==> src/rtl/gcd_pkg.sv <==
// Shared types and defaults for the round-robin arbitrated GCD engine.
package gcd_pkg;

    localparam int GCD_WIDTH   = 8;
    localparam int GCD_NUM_REQ = 4;
    localparam int LAT_W       = 16;

    typedef enum logic [1:0] {
        IDLE = 2'd0,
        BUSY = 2'd1,
        DONE = 2'd2
    } state_t;

endpackage

==> src/rtl/gcd_core.sv <==
// Subtractive GCD datapath: loads x/y, then subtracts one step per cycle until an operand is zero.
// Runs freely after load and holds once zero is reached, so result stays stable for the controller.
module gcd_core
    import gcd_pkg::*;
#(
    parameter int WIDTH = GCD_WIDTH
) (
    input  logic             clk,
    input  logic             rst_n,
    input  logic             load,
    input  logic [WIDTH-1:0] a,
    input  logic [WIDTH-1:0] b,
    output logic             zero,
    output logic [WIDTH-1:0] result
);

    logic [WIDTH-1:0] x_q;
    logic [WIDTH-1:0] y_q;
    logic [WIDTH-1:0] x_d;
    logic [WIDTH-1:0] y_d;

    assign zero   = (x_q == '0) || (y_q == '0);
    assign result = x_q | y_q;

    always_comb begin
        x_d = x_q;
        y_d = y_q;
        if (load) begin
            x_d = a;
            y_d = b;
        end else if (!zero) begin
            if (x_q >= y_q) begin
                x_d = x_q - y_q;
            end else begin
                y_d = y_q - x_q;
            end
        end
    end

    always_ff @(posedge clk) begin
        if (!rst_n) begin
            x_q <= '0;
            y_q <= '0;
        end else begin
            x_q <= x_d;
            y_q <= y_d;
        end
    end

endmodule

==> src/rtl/gcd_arbiter.sv <==
// Round-robin arbiter sharing one GCD engine; ack 1 cycle after grant, done after (steps+1) cycles.
// No backpressure: req is sampled only in IDLE. Define GCD_ARB_CYCLE_CNT_EN to add the lat_cnt output.
module gcd_arbiter
    import gcd_pkg::*;
#(
    parameter int NUM_REQ = GCD_NUM_REQ,
    parameter int WIDTH   = GCD_WIDTH
) (
    input  logic                     clk,
    input  logic                     rst_n,
    input  logic [NUM_REQ-1:0]       req,
    input  logic [NUM_REQ*WIDTH-1:0] a_in,
    input  logic [NUM_REQ*WIDTH-1:0] b_in,
    output logic [NUM_REQ-1:0]       ack,
    output logic [NUM_REQ-1:0]       done,
    output logic [WIDTH-1:0]         gcd_out,
    output logic                     busy
`ifdef GCD_ARB_CYCLE_CNT_EN
    ,
    output logic [LAT_W-1:0]         lat_cnt
`endif
);

    localparam int IDXW = $clog2(NUM_REQ);

    state_t             state_q;
    logic [NUM_REQ-1:0] ack_q;
    logic [NUM_REQ-1:0] done_q;
    logic [WIDTH-1:0]   gcd_q;
    logic               busy_q;
    logic [IDXW-1:0]    last_q;
    logic [IDXW-1:0]    owner_q;

    logic [IDXW-1:0]    cand;
    logic [IDXW-1:0]    win_idx;
    logic               win_found;
    logic [NUM_REQ-1:0] win_oh;
    logic [NUM_REQ-1:0] owner_oh;
    logic [WIDTH-1:0]   a_sel;
    logic [WIDTH-1:0]   b_sel;
    logic               load;
    logic               core_zero;
    logic [WIDTH-1:0]   core_result;

    assign ack     = ack_q;
    assign done    = done_q;
    assign gcd_out = gcd_q;
    assign busy    = busy_q;

    // Search starts one past the last completed owner and wraps once around.
    always_comb begin
        cand      = '0;
        win_idx   = '0;
        win_found = 1'b0;
        for (int k = 1; k <= NUM_REQ; k++) begin
            cand = IDXW'((int'(last_q) + k) % NUM_REQ);
            if (!win_found && req[cand]) begin
                win_found = 1'b1;
                win_idx   = cand;
            end
        end
    end

    always_comb begin
        win_oh   = '0;
        owner_oh = '0;
        a_sel    = '0;
        b_sel    = '0;
        for (int i = 0; i < NUM_REQ; i++) begin
            win_oh[i]   = (win_idx == IDXW'(i));
            owner_oh[i] = (owner_q == IDXW'(i));
            if (win_idx == IDXW'(i)) begin
                a_sel = a_in[i*WIDTH +: WIDTH];
                b_sel = b_in[i*WIDTH +: WIDTH];
            end
        end
    end

    assign load = (state_q == IDLE) && (|req);

    gcd_core #(
        .WIDTH (WIDTH)
    ) u_core (
        .clk    (clk),
        .rst_n  (rst_n),
        .load   (load),
        .a      (a_sel),
        .b      (b_sel),
        .zero   (core_zero),
        .result (core_result)
    );

`ifdef GCD_ARB_CYCLE_CNT_EN
    logic [LAT_W-1:0] cyc_q;
    logic [LAT_W-1:0] lat_q;
    assign lat_cnt = lat_q;
`endif

    always_ff @(posedge clk) begin
        if (!rst_n) begin
            state_q <= IDLE;
            ack_q   <= '0;
            done_q  <= '0;
            gcd_q   <= '0;
            busy_q  <= 1'b0;
            last_q  <= IDXW'(NUM_REQ - 1);
            owner_q <= '0;
`ifdef GCD_ARB_CYCLE_CNT_EN
            cyc_q   <= '0;
            lat_q   <= '0;
`endif
        end else begin
            ack_q  <= '0;
            done_q <= '0;
            case (state_q)
                IDLE: begin
                    if (|req) begin
                        ack_q   <= win_oh;
                        busy_q  <= 1'b1;
                        owner_q <= win_idx;
                        state_q <= BUSY;
`ifdef GCD_ARB_CYCLE_CNT_EN
                        cyc_q   <= '0;
`endif
                    end
                end
                BUSY: begin
                    if (core_zero) begin
                        done_q  <= owner_oh;
                        gcd_q   <= core_result;
                        state_q <= DONE;
`ifdef GCD_ARB_CYCLE_CNT_EN
                        lat_q   <= (cyc_q == '1) ? cyc_q : cyc_q + 1'b1;
`endif
                    end
`ifdef GCD_ARB_CYCLE_CNT_EN
                    else if (cyc_q != '1) begin
                        cyc_q <= cyc_q + 1'b1;
                    end
`endif
                end
                DONE: begin
                    gcd_q   <= '0;
                    busy_q  <= 1'b0;
                    last_q  <= owner_q;
                    state_q <= IDLE;
                end
                default: begin
                    state_q <= IDLE;
                end
            endcase
        end
    end

endmodule

==> config.mk <==
export PLATFORM = asap7
export DESIGN_NAME = gcd_arbiter
export DESIGN_NICKNAME = d
export VERILOG_FILES = /design/src/rtl/gcd_pkg.sv /design/src/rtl/gcd_core.sv /design/src/rtl/gcd_arbiter.sv
export SDC_FILE = /design/constraint.sdc
export NUM_CORES = 1
export LEC_CHECK = 0
export ABC_AREA = 1
export BUFFER_PORTS_ARGS = -buffer_cell BUFx2_ASAP7_75t_R
export CAP_MARGIN = 20
export CORE_MARGIN = 1.5
export CORE_UTILIZATION = 58
export CORNER = WC
export DETAILED_ROUTE_END_ITERATION = 10
export PLACE_DENSITY_LB_ADDON = 0.25
export SLEW_MARGIN = 30
export SYNTH_ARGS = -nofsm -noshare
export SYNTH_HDL_FRONTEND = slang
export SYNTH_HIERARCHICAL = 1
export SYNTH_MINIMUM_KEEP_SIZE = 0
export SYNTH_SLANG_ARGS = --single-unit
==> constraint.sdc <==
# times in ps, capacitances in fF
create_clock -name clk -period 605 [get_ports clk]
set_input_delay 60.5 -clock clk [delete_from_list [all_inputs] [get_ports clk]]
set_output_delay 60.5 -clock clk [all_outputs]
set_load 0.5 [all_outputs]
Word level (Yosys, flattened, before mapping)
Index checks and enable logic that the tools add are counted.
{"block": "totals", "inputBits": 70, "reg_bits": 39, "elab_cells": 94, "output_inout_bits": 17}
{"block": "op_classes", "bitwise": 1, "add_sub_neg": 6, "order_cmp": 5, "eq_ne": 12, "n_mux": 36, "n_reduce_logical": 25}
{"cell": "$mux W8", "count": 15}
{"cell": "$logic_not A8 Y1", "count": 2}
{"cell": "$pmux W8 S2", "count": 1}
{"cell": "$sub A8 B8 Y8", "count": 2}
{"cell": "$lt A2 B3 Y1 const B", "count": 4}
{"cell": "$mux W2", "count": 6}
{"cell": "$reduce_and A2 Y1", "count": 6}
{"cell": "$eq A2 B2 Y1 const B", "count": 5}
{"cell": "$bmux W1 S2", "count": 4}
{"cell": "$ge A8 B8 Y1", "count": 1}
{"cell": "$mux W1", "count": 8}
{"cell": "$or A8 B8 Y8", "count": 1}
{"cell": "$eq A2 B1 Y1 const B", "count": 3}
{"cell": "$logic_not A2 Y1", "count": 3}
{"cell": "$reduce_and A3 Y1", "count": 2}
{"cell": "$reduce_bool A2 Y1", "count": 3}
{"cell": "$add A2 B1 Y2 const B", "count": 2}
{"cell": "$add A2 B2 Y2 const B", "count": 2}
{"cell": "$logic_and A1 B1 Y1", "count": 4}
{"cell": "$ne A2 B1 Y1 const B", "count": 2}
{"cell": "$ne A2 B2 Y1 const B", "count": 2}
{"cell": "$pmux W2 S2", "count": 1}
{"cell": "$reduce_or A4 Y1", "count": 1}
{"cell": "$logic_not A1 Y1", "count": 3}
{"cell": "2 further kinds", "count": 2}

Logic depth before layout (Yosys ltp)
Gate-level depths: netlist (run 1).
{"block": "depth", "ltp_word": 19, "depth_mapped": 16, "mapped_depth_nobuf": 15}

Modules after synthesis
The synthesis (run 1) kept the hierarchy.
{"module": "gcd_arbiter", "cells_each": 348, "area_each_um2": 40.547, "n_inst": 1, "seq_area_each_um2": 6.707}
{"module": "gcd_core", "cells_each": 244, "area_each_um2": 27.046, "n_inst": 1, "seq_area_each_um2": 4.666}

Worst setup path after synthesis (run 1)
No wires, ideal clock.
{"block": "synth_timing", "path_kind": "register -> register", "from": "reg last_q[0]", "to": "reg u_core.x_q[2]", "path_buffers": 2, "t_arrival_ps": 543.4, "stages_incl_launch_ff": 17, "setup_time_ps": 29.8, "required_time_ps": 575.2, "setup_slack_ps": 31.9, "synth_period_minus_slack_ps": 573.1, "cell_sequence": "DFFHQNx1 > BUFx12f > AND2x2 > NOR2x1 > NOR2x1 > NOR2x1 > NAND2x1 > OAI21x1 > NOR2x2 > BUFx3 > NOR3x1 > NOR2x1 > NAND2x2 > AND2x2 > AO21x1 > NAND2x1 > AOI21x1"}
{"block": "synth_via", "elab_chain_cells": 19, "elab_cells_between_ends": 34, "classes_between": "add/sub (4); eq/ne (3); mux (20); reduce/logical (7)"}
{"item": "start, declared", "line_no": "gcd_arbiter.sv:31", "rtl": "logic [IDXW-1:0] last_q;"}
{"item": "start signal, assigned", "line_no": "gcd_arbiter.sv:106", "rtl": "last_q <= IDXW'(NUM_REQ - 1);"}
{"item": "start signal, assigned", "line_no": "gcd_arbiter.sv:145", "rtl": "last_q <= owner_q;"}
{"item": "$add A2 B1 Y2", "line_no": "gcd_arbiter.sv:56", "rtl": "cand = IDXW'((int'(last_q) + k) % NUM_REQ);"}
{"item": "$bmux W1 S2", "line_no": "gcd_arbiter.sv:57", "rtl": "if (!win_found && req[cand]) begin"}
{"item": "$mux W1 (implied by the code)", "line_no": "gcd_arbiter.sv:57"}
{"item": "$mux W1", "line_no": "gcd_arbiter.sv:57"}
{"item": "$logic_not A1 Y1", "line_no": "gcd_arbiter.sv:57"}
{"item": "$logic_and A1 B1 Y1", "line_no": "gcd_arbiter.sv:57"}
{"item": "$mux W1", "line_no": "gcd_arbiter.sv:57"}
{"item": "$logic_not A1 Y1", "line_no": "gcd_arbiter.sv:57"}
{"item": "(+2 left out)"}
{"item": "$logic_not A1 Y1", "line_no": "gcd_arbiter.sv:57"}
{"item": "$logic_and A1 B1 Y1", "line_no": "gcd_arbiter.sv:57"}
{"item": "$mux W2 (*)", "line_no": "gcd_arbiter.sv:57"}
{"item": "$logic_not A2 Y1", "line_no": "gcd_arbiter.sv:72", "rtl": "if (win_idx == IDXW'(i)) begin"}
{"item": "$mux W8 (3 in a row)", "line_no": "gcd_arbiter.sv:72"}
{"item": "$mux W8 (*)", "line_no": "gcd_arbiter.sv:72"}
{"item": "named net a_sel[2]", "line_no": "gcd_arbiter.sv:39", "rtl": "logic [WIDTH-1:0] a_sel;"}
{"item": "$mux W8 (*)", "line_no": "gcd_core.sv:28", "rtl": "if (load) begin"}
{"item": "end signal, assigned", "line_no": "gcd_core.sv:42", "rtl": "x_q <= '0;"}
{"item": "end signal, assigned", "line_no": "gcd_core.sv:45", "rtl": "x_q <= x_d;"}
{"item": "end, declared", "line_no": "gcd_core.sv:17", "rtl": "logic [WIDTH-1:0] x_q;"}
The timed path passes the listed nets; every way through them passes the cells marked *. The select of a mux whose other input is x is not followed.
A chain may end at the register's enable or synchronous reset.

Worst setup path in the final report (run 1)
Ends and elaborated chain as after synthesis.

==> reports/qor.csv, run 1 <==
stage;metric;value;unit
run_status;status;finished, final reports clean;
power;Power Internal;0.367;mW
job;max-cap check violation count;0;
logic_synthesis;Syn Std Cell Area;67.6;um2
die;Die Height;13.8;um
die;DIE AREA;190;um2
final_layout;Layout Utilization;67.8;%
final_layout;nets;755;
power;leakage;859;nW
worst_hold_path;Min-Delay Path Class;in2reg;
drt;WL/cell;1.73;um
final_layout;Post-Layout Cell Count;762;
power;sw power;0.379;mW
timing;Tcrit/Tclk final;99.8;%
grt;largest net degree at the start of global routing;30;
grt;Total GRT Usage;8.35;%
logic_synthesis;top cells by area, synth;DFFHQNx1, NOR3x1, NOR2x1, INVx1, NAND2x1;
logic_synthesis;post-synth top area cell;DFFHQNx1;
clock_network;Reg clk slew, reported paths;41;ps
logic_synthesis;synth cell count leaders;INVx1, NOR2x1, NOR3x1;
final_layout;Ant. Diodes;0;
die;FP Rows;39;
logic_synthesis;syn_area_per_cell;0.114;um2
logic_synthesis;dominant synthesized flop cell;DFFHQNx1;
power;Net Sw Frac;50.7;%
final_layout;P&R area growth vs syn;13.4;%
timing;Slew Limit Fails;0;
worst_setup_path;critical path required time;679;ps
drt;drt total wl;1.32;mm
clock_network;Hold Buf Count CTS;0;
timing;fmax;1660;MHz
placement;IO buf count;86;
power;Logic pwr share;76.4;%
drt;vias per cell;6.22;
timing;RSZ-0062 raised after global routing;true;
worst_setup_path;CP max-delay cell;DFFHQNx1;
logic_synthesis;sequential share of the synthesized area;16.8;%
logic_synthesis;Yosys Warn Count;33;
power;Clk pwr share;8.2;%
timing;Worst-Margin Slew;186;ps
clock_network;root buffer cell;BUFx4;
die;CORE AREA;113;um2
timing;Slew HR;41.7;%
drt;DR DRC count;0;
worst_setup_path;Worst setup SP type;flop;
clock_network;CTS tree;built;
worst_setup_path;CP Class;reg2reg;
grt;vias in the first global route;4622;
grt;first-pass GRT wire length;2.17;mm
clock_network;CTS buffer count;5;
worst_setup_path;crit path cell chain;BUFx10 > INVx4 > NAND2x1 > AOI21x1 > NOR2x2 > BUFx2 > NAND2x1 > OAI21x1 > NOR2x2 > BUFx6f > NOR3x1 > NOR2x1 > NAND2x2 > AND2x2 > AO21x1 > NAND2x1 > AOI21x1;
logic_synthesis;Yosys reg bits;39;
placement;pre-CTS WS;1.89;ps
clock_network;Worst-Skew Late Latency;83;ps
worst_setup_path;max incr delay on CP;97;ps
drt;DR vias;4741;
die;Die Wd;13.8;um
timing;setup ws final;1.19;ps
worst_setup_path;Most common cell on crit path;NAND2x1;
power;Reg power frac;15.5;%
placement;Cells after DPL;741;
timing;Final Setup Violations;0;
timing;Hold Violations, Final;0;
timing;minimum clock period;604;ps
power;PwrDens;9740;mW/mm2
logic_synthesis;Synth Net Count;664;
worst_setup_path;arrival time at the worst endpoint;678;ps
logic_synthesis;Netlist cell types;37;
logic_synthesis;synthesized instance count;592;
clock_network;H-Tree Depth;2;
timing;Layout Skew;6.34;ps
drt;drt pass-1 iters;4;
clock_network;CTS sink count;39;
clock_network;clk buf depth;2;
final_layout;layout cell share with drive strength beyond 1;32.5;%
worst_setup_path;Worst setup EP type;flop;
power;worst vdd ir;0.00653;V
drt;Final ANT Viol Nets;0;
worst_setup_path;maximum fanout along the worst path;10;
logic_synthesis;top cell type's share of synthesized area;16.8;%
placement;Routability Congestion;0.571;
placement;dpl hpwl;1.12;mm
logic_synthesis;fraction of registers with async set/reset;0;%
logic_synthesis;count leader, synth;INVx1;
die;Initial Utilization;59.7;%
die;Top Ports;87;
grt;GRT Residual Overflow;0;
drt;Initial DRC Count;47;
[layout by cell type, fill, tap and decap left out, types with 3 or more instances in the layout]
| master | netlist | routed |
|---|---|---|
| AOI21x1 | 32 | 32 |
| XNOR2x2 | 6 | 6 |
| NOR2x1 | 71 | 69 |
| BUFx2 | 14 | 103 |
| BUFx6f | 8 | 7 |
| BUFx3 | 4 | 6 |
| AND3x1 | 6 | 6 |
| DFFHQNx1 | 39 | 39 |
| AND2x2 | 13 | 13 |
| OA21x2 | 13 | 13 |
| NOR3x1 | 65 | 65 |
| INVx1 | 122 | 122 |
| AO32x1 | 8 | 8 |
| OAI21x1 | 34 | 34 |
| BUFx4 | 1 | 6 |
| NOR2x2 | 14 | 16 |
| NAND3x1 | 3 | 3 |
| NAND2x2 | 26 | 27 |
| XNOR2x1 | 4 | 4 |
| NAND2x1 | 54 | 53 |
| XOR2x2 | 6 | 6 |
| INVx2 | 6 | 6 |
| AO21x1 | 11 | 11 |
| AND4x1 | 9 | 9 |
[power groups by stage]
stage / sequential, mW / combinational [mW] / clock, mW
2_1_floorplan: 0.108 / 0.526 / 0
3_3_place_gp: 0.118 / 0.547 / 0
3_5_place_dp: 0.118 / 0.553 / 0
4_1_cts: 0.115 / 0.558 / 0.0613
5_1_grt: 0.117 / 0.598 / 0.0630
6_report: 0.115 / 0.570 / 0.0610
[per-layer routing]
layer,vias to the layer above,track usage [%],wire [um]
M6,0,0,0
M1,1991,-,-
M3,240,17.1,652
M2,2469,18.9,502
M4,41,2.69,130
M7,-,0,0
M5,0,1.79,35
[metrics by stage]
stage / hold slack, ps / cell area (um2) / power, mW / TNS (ps)
2_1_floorplan: 88.3 / 67.6 / 0.634 / 0
3_3_place_gp: 91.5 / 73.5 / 0.664 / 0
3_5_place_dp: 92.8 / 73.5 / 0.671 / 0
4_1_cts: 61.0 / 75.2 / 0.734 / 0
5_1_grt: 65.8 / 76.7 / 0.777 / -162
6_report: 62.7 / 76.7 / 0.747 / 0
[cell type report]
cell class                 count  area, um2
timing repair buffer         122       10.2
inverter                     130       5.86
tap                           78       2.27
multi-input combinational    385       45.5
sequential                    39       11.4
clock inverter                 1      0.117
fill                         599       36.5
clock buffer                   7       1.39
[cell families after synthesis]
| family | share of synthesized area [%] |
|---|---|
| adders and majority gates | 0.604 |
| DFF | 16.8 |
| AOI/OAI and AO/OA | 16.8 |
| xor gates and xnor gates | 4.14 |
| and+or+nand+nor | 45.4 |
| buffers and inverters | 16.2 |
[timing repair]
item                       in CTS  in global routing
setup endpoints to repair       6                 15
setup buffers                   2                  9
pin swaps                       2                  3
resized for setup               1                 12
gates cloned                    0                  2
[final timing paths]
path	start	to	slack, ps	cells after the start
max reg2reg	last_q[0]$_SDFFE_PN1P_	u_core/x_q[2]$_SDFFE_PN0P_	1	17
max	last_q[0]$_SDFFE_PN1P_	u_core/x_q[2]$_SDFFE_PN0P_	1	17
min reg2reg	owner_q[0]$_SDFFE_PN0P_	done[0]$_SDFF_PN0_	95	1
min	rst_n	u_core/y_q[0]$_SDFFE_PN0P_	63	3
[flip-flops by register name (all words and copies together), names as in the netlist]
register    cells
ack             4
state_q         2
u_core/x_q      8
u_core/y_q      8
done            4
gcd_out         8
owner_q         2
busy            1
last_q          2
[critical path, delay by kind of cell (launching register included)]
family                 cells  cell delay [ps]
buffers and inverters      4              154
AND/OR/NAND/NOR            9              228
AO/OA/AOI/OAI              4              109
flip-flops                 1               97
Note: power is estimated with default switching activity, not from simulation.
==> run 2: changes to the inputs <==
--- a/config.mk
+++ b/config.mk
@@ -9,7 +9,7 @@
 export BUFFER_PORTS_ARGS = -buffer_cell BUFx2_ASAP7_75t_R
 export CAP_MARGIN = 20
 export CORE_MARGIN = 1.5
-export CORE_UTILIZATION = 58
+export CORE_UTILIZATION = 29
 export CORNER = WC
 export DETAILED_ROUTE_END_ITERATION = 10
 export PLACE_DENSITY_LB_ADDON = 0.25
==> run 2 against run 1 <==
Effect of this change:
- wire length is 6.3% higher
- register-to-register slack better by 15 ps
- global-route usage is 3.2 points lower
- sequential cell count stayed put
- sequential share of layout area is 0.16 points lower
- die area is 75% higher
- via count is 4.2% lower
- count of clock-buffer cells in the layout is 1 higher
- worst hold slack worse by 13 ps
- highest routed layer unchanged
==> reports/qor.csv, run 2 (synthesis results as in run 1) <==
stage;metric;value;unit
grt;Global Route M4 Usage;1.80;%
job;max-cap check violation count;0;
power;Reg power frac;15.4;%
power;Logic pwr share;76.0;%
die;Die Height;18.3;um
power;Power Internal;0.370;mW
worst_setup_path;maximum fanout along the worst path;18;
timing;Final Setup Violations;0;
grt;GR M3 Demand/Resource;10.5;%
power;worst vdd ir;0.00241;V
clock_network;Worst-Skew Late Latency;82;ps
power;total power;0.749;mW
drt;vias per cell;5.71;
grt;GRT Max-Usage Layer;M2;
timing;Tcrit/Tclk final;97.3;%
grt;GRT Residual Overflow;0;
final_layout;commonest non-fill, non-tap cell in the layout;INVx1;
final_layout;Post-Layout Cell Count;795;
grt;M2 usage;11.2;%
die;Die Wd;18.3;um
clock_network;Reg clk slew, reported paths;38;ps
power;sw power;0.378;mW
final_layout;P&R area growth vs syn;14.6;%
placement;IO buf count;86;
placement;Cells after DPL;775;
drt;Final ANT Viol Nets;0;
final_layout;layout cell share with drive strength beyond 1;32.2;%
drt;DR vias;4540;
worst_setup_path;crit path to;u_core/x_q[1]$_SDFFE_PN0P_;
run_status;status;finished, final reports clean;
timing;Slew HR;45.9;%
timing;Layout Skew;4.69;ps
drt;Initial DRC Count;91;
power;Net Sw Frac;50.5;%
drt;DR DRC count;0;
clock_network;CTS buffer count;5;
placement;dpl hpwl;1.23;mm
drt;WL/cell;1.77;um
clock_network;CTS tree;built;
worst_setup_path;Crit. Startpoint;last_q[0]$_SDFFE_PN1P_;
die;CORE AREA;230;um2
drt;drt total wl;1.40;mm
drt;wl on M2;584;um
drt;drt pass-1 iters;3;
grt;first-pass GRT wire length;2.26;mm
worst_setup_path;Worst setup SP type;flop;
timing;Slew Limit Fails;0;
timing;Hold Violations, Final;0;
power;Clk pwr share;8.7;%
worst_setup_path;CP Class;reg2reg;
worst_setup_path;FF-to-FF End;u_core/x_q[1]$_SDFFE_PN0P_;
final_layout;nets;754;
worst_setup_path;Worst R2R Path Depth;15;
clock_network;H-Tree Depth;2;
timing;Worst-Margin Slew;173;ps
timing;RSZ-0062 raised after global routing;true;
power;leakage;852;nW
grt;vias in the first global route;4569;
timing;fmax;1700;MHz
worst_hold_path;Min-Delay Path Class;in2reg;
worst_setup_path;R2R Path Start;last_q[0]$_SDFFE_PN1P_;
final_layout;most frequent cells in the layout;INVx1, BUFx2, NOR2x1;
drt;M4 Wirelength;83;um
worst_setup_path;arrival time at the worst endpoint;665;ps
grt;Total GRT Usage;5.12;%
power;PwrDens;9670;mW/mm2
worst_setup_path;FF-to-FF setup slack;16;ps
placement;Routability Congestion;0.534;
grt;largest net degree at the start of global routing;22;
die;Top Ports;87;
die;DIE AREA;334;um2
clock_network;clk buf depth;2;
timing;minimum clock period;589;ps
final_layout;Ant. Diodes;0;
drt;M3 Wirelength;688;um
clock_network;root buffer cell;BUFx4;
clock_network;Hold Buf Count CTS;0;
die;Initial Utilization;29.4;%
die;FP Rows;56;
clock_network;CTS sink count;39;
timing;setup TNS;0;ps
worst_setup_path;Worst setup EP type;flop;
worst_setup_path;critical path required time;681;ps
## run 2: cell count changes in the layout (fill, tap and decap cells not counted)
cell / before / now
BUFx4: 6 / 5
BUFx4f: 1 / 2
INVx3: 0 / 1
INVx4: 2 / 1
INVx6: 1 / 0
NAND2x1: 53 / 54
NAND2x2: 27 / 26
## run 2: worst max-delay path, stage by stage (launching register included)
cell and delay [ps]:
DFFHQNx1 87, BUFx10 51, AND2x2 46, OAI21x1 36, NAND2x2 29, AOI211x1 47
INVx2 25, NAND2x2 36, BUFx6f 43, NOR3x1 25, NOR2x1 26, NAND2x2 15
AND2x2 29, AO21x1 34, NAND2x1 23, AOI21x1 22
## run 2: metal layers
metal | share of wire (%) | up-vias
M4 | 5.9 | 44
M5 | 3.3 | 0
M6 | 0 | 0
M2 | 42 | 2361
M1 | - | 1992
M7 | 0 | -
M3 | 49 | 143
## run 2: cell type report
type / count / area, um2
Clock buffer: 8 / 1.59
Fill cell: 1124 / 153
Inverter: 130 / 5.85
Multi-Input combinational cell: 385 / 45.4
Sequential cell: 39 / 11.4
Tap cell: 112 / 3.27
Timing Repair Buffer: 121 / 10.0
## run 2: power groups by stage
stage	logic, mW	clock network, mW	registers, mW
6_report	0.569	0.0649	0.115
5_1_grt	0.601	0.0674	0.117
4_1_cts	0.562	0.0658	0.116
3_5_place_dp	0.560	0	0.118
3_3_place_gp	0.557	0	0.118
2_1_floorplan	0.526	0	0.108
## run 2: repair_timing
action                                  CTS  global route
pin swaps                                 0             5
setup buffers                             1            11
endpoints found under the setup margin    2            14
resized for setup                         0             7
## run 2: through the flow
| step | hold WS, ps | area [um2] | setup slack (ps) | utilization (%) |
|---|---|---|---|---|
| 6_report | 50.2 | 77.5 | 16.3 | 33.7 |
| 3_5_place_dp | 91.9 | 74.5 | 1.26 | 32.4 |
| 4_1_cts | 46.7 | 76.2 | 6.95 | 33.1 |
| 5_1_grt | 49.1 | 77.5 | -7.16 | 33.7 |
| 3_3_place_gp | 91.3 | 74.5 | 9.90 | 32.4 |
| 2_1_floorplan | 88.3 | 67.6 | 31.9 | - |
## run 2: worst min path at each step
stage,startpoint,endpoint,slack [ps],cells after the start
6_report,rst_n,ack[1]$_SDFF_PN0_,50,2
2_1_floorplan,owner_q[0]$_SDFFE_PN0P_,done[0]$_SDFF_PN0_,88,1
4_1_cts,rst_n,busy$_SDFFE_PN0P_,47,2
5_1_grt,rst_n,ack[3]$_SDFF_PN0_,49,2
3_3_place_gp,owner_q[0]$_SDFFE_PN0P_,done[2]$_SDFF_PN0_,91,1
3_5_place_dp,owner_q[0]$_SDFFE_PN0P_,done[0]$_SDFF_PN0_,92,1
==> run 3: changes to the inputs <==
--- a/config.mk
+++ b/config.mk
@@ -13,6 +13,8 @@
 export CORNER = WC
 export DETAILED_ROUTE_END_ITERATION = 10
 export PLACE_DENSITY_LB_ADDON = 0.25
+export RECOVER_POWER = 100
+export SKIP_LAST_GASP = 1
 export SLEW_MARGIN = 30
 export SYNTH_ARGS = -nofsm -noshare
 export SYNTH_HDL_FRONTEND = slang
==> constraint.sdc (replaced) <==
# times in ps, capacitances in fF
create_clock -name clk -period 605 [get_ports clk]
set_input_delay 60.5 -clock clk [delete_from_list [all_inputs] [get_ports clk]]
set_output_delay 60.5 -clock clk [all_outputs]
set_load 10 [all_outputs]
==> run 3 against run 2 <==
Effect of this change:
- count of clock-buffer cells in the layout stayed put
- combinational power is 3.5% higher
- clock skew hardly changed
- fmax hardly changed
- die area stayed put
- total power is 2.7% higher
- via count hardly changed
- global-route usage stayed put
- cell area hardly changed
- core utilization hardly changed
- critical path depth stayed put
- critical endpoint unchanged
- largest power group unchanged
- highest routed layer unchanged
==> reports/qor.csv, run 3 (synthesis results as in run 1) <==
stage;metric;value;unit
run_status;status;finished, final reports clean;
clock_network;root buffer cell;BUFx4;
worst_setup_path;maximum fanout along the worst path;18;
timing;Slew Limit Fails;0;
drt;M4 Wirelength;83;um
placement;dpl hpwl;1.23;mm
power;worst vdd ir;0.00241;V
drt;WL/cell;1.77;um
drt;Initial DRC Count;92;
clock_network;CTS sink count;39;
drt;wl on M2;585;um
timing;minimum clock period;589;ps
timing;Hold Violations, Final;0;
die;Top Ports;87;
drt;vias per cell;5.71;
timing;fmax;1700;MHz
timing;Slew HR;44.6;%
die;Initial Utilization;29.4;%
worst_hold_path;Min-Delay Path Class;in2reg;
placement;Routability Congestion;0.534;
worst_setup_path;max incr delay on CP;87;ps
drt;drt pass-1 iters;3;
grt;Total GRT Usage;5.12;%
grt;first-pass GRT wire length;2.26;mm
power;PwrDens;9940;mW/mm2
drt;Final ANT Viol Nets;0;
final_layout;commonest non-fill, non-tap cell in the layout;INVx1;
die;FP Rows;56;
drt;DR vias;4536;
timing;RSZ-0062 raised after global routing;true;
die;CORE AREA;230;um2
grt;vias in the first global route;4569;
timing;setup ws final;16.4;ps
worst_setup_path;R2R Path Start;last_q[0]$_SDFFE_PN1P_;
final_layout;P&R area growth vs syn;14.6;%
worst_setup_path;Worst path top cell family by delay;simple AND/OR/NAND/NOR gates;
worst_setup_path;crit path cell chain;BUFx10 > AND2x2 > OAI21x1 > NAND2x2 > AOI211x1 > INVx2 > NAND2x2 > BUFx6f > NOR3x1 > NOR2x1 > NAND2x2 > AND2x2 > AO21x1 > NAND2x1 > AOI21x1;
clock_network;CTS tree;built;
worst_setup_path;CP max-delay cell;DFFHQNx1;
final_layout;Layout Utilization;33.6;%
worst_setup_path;Crit. Startpoint;last_q[0]$_SDFFE_PN1P_;
timing;Worst-Margin Slew;177;ps
worst_setup_path;Worst setup EP type;flop;
drt;drt total wl;1.40;mm
worst_setup_path;critical path required time;681;ps
final_layout;design area;77.4;um2
final_layout;nets;754;
worst_setup_path;Critical path buffers and inverters;3;
clock_network;Reg clk slew, reported paths;38;ps
placement;DP Area;74.5;um2
timing;Tcrit/Tclk final;97.3;%
die;DIE AREA;334;um2
clock_network;H-Tree Depth;2;
clock_network;CTS buffer count;5;
die;Die Wd;18.3;um
worst_setup_path;CP Class;reg2reg;
placement;IO buf count;86;
placement;pre-CTS WS;1.26;ps
grt;GRT Residual Overflow;0;
power;leakage;851;nW
clock_network;Worst-Skew Late Latency;82;ps
drt;M3 Wirelength;687;um
final_layout;multi-input logic area;45.3;um2
job;max-cap check violation count;0;
worst_hold_path;origin of the worst min-delay path;rst_n;
final_layout;fill count;1125;
worst_setup_path;Most common cell on crit path;NAND2x2;
timing;Final Setup Violations;0;
final_layout;Ant. Diodes;0;
die;Die Height;18.3;um
timing;Layout Skew;4.70;ps
worst_setup_path;arrival time at the worst endpoint;665;ps
final_layout;Reg area;11.4;um2
drt;DR DRC count;0;
worst_setup_path;Worst setup SP type;flop;
clock_network;clk buf depth;2;
final_layout;layout cell share with drive strength beyond 1;32.1;%
final_layout;most frequent cells in the layout;INVx1, BUFx2, NOR2x1;
grt;largest net degree at the start of global routing;22;
-- run 3: cell type report --
class	instances	area share, %
multi-input cells	385	58.6
clock buffers	8	2.05
well taps	112	4.22
flip-flops and latches	39	14.7
repair buffers	121	12.9
inverters	130	7.55
-- run 3: path summary, 6_finish.rpt --
kind	end	slack, ps	depth (start not counted)
setup / recovery	u_core/x_q[1]$_SDFFE_PN0P_	16	15
hold / removal	ack[1]$_SDFF_PN0_	50	2
setup reg to reg	u_core/x_q[1]$_SDFFE_PN0P_	16	15
hold reg to reg	done[0]$_SDFF_PN0_	88	1
-- run 3: per-layer routing --
metal  vias to the layer above  track usage (%)  part of all wire [%]
M6                           0                0                     0
M1                        1992                -                     -
M7                           -                0                     0
M5                           0             1.35                   3.3
M3                         143             10.5                    49
M2                        2357             11.2                    42
M4                          44             1.80                   5.9
-- run 3: what timing repair did --
action,in CTS,in global routing
hold buffers,0,0
pin swaps,0,5
gates resized for setup,0,7
endpoints found under the setup margin,2,14
hold endpoints to repair,0,0
setup buffers,1,11
-- run 3: per-stage QoR --
step,total power [mW],TNS (ps),instances,hold slack (ps)
after CTS,0.764,0,784,46.7
after global placement,0.697,0,775,91.3
final,0.769,0,795,50.2
after floorplan,0.655,0,592,88.3
after detailed placement,0.699,0,775,91.9
after global routing,0.805,-24.3,795,49.1
-- run 3: where the power goes --
group	internal [mW]	total [mW]	switching, mW	leakage (nW)
Combinational	0.233	0.589	0.356	713
Clock	0.0430	0.0649	0.0219	32.3
Sequential	0.0943	0.115	0.0206	107
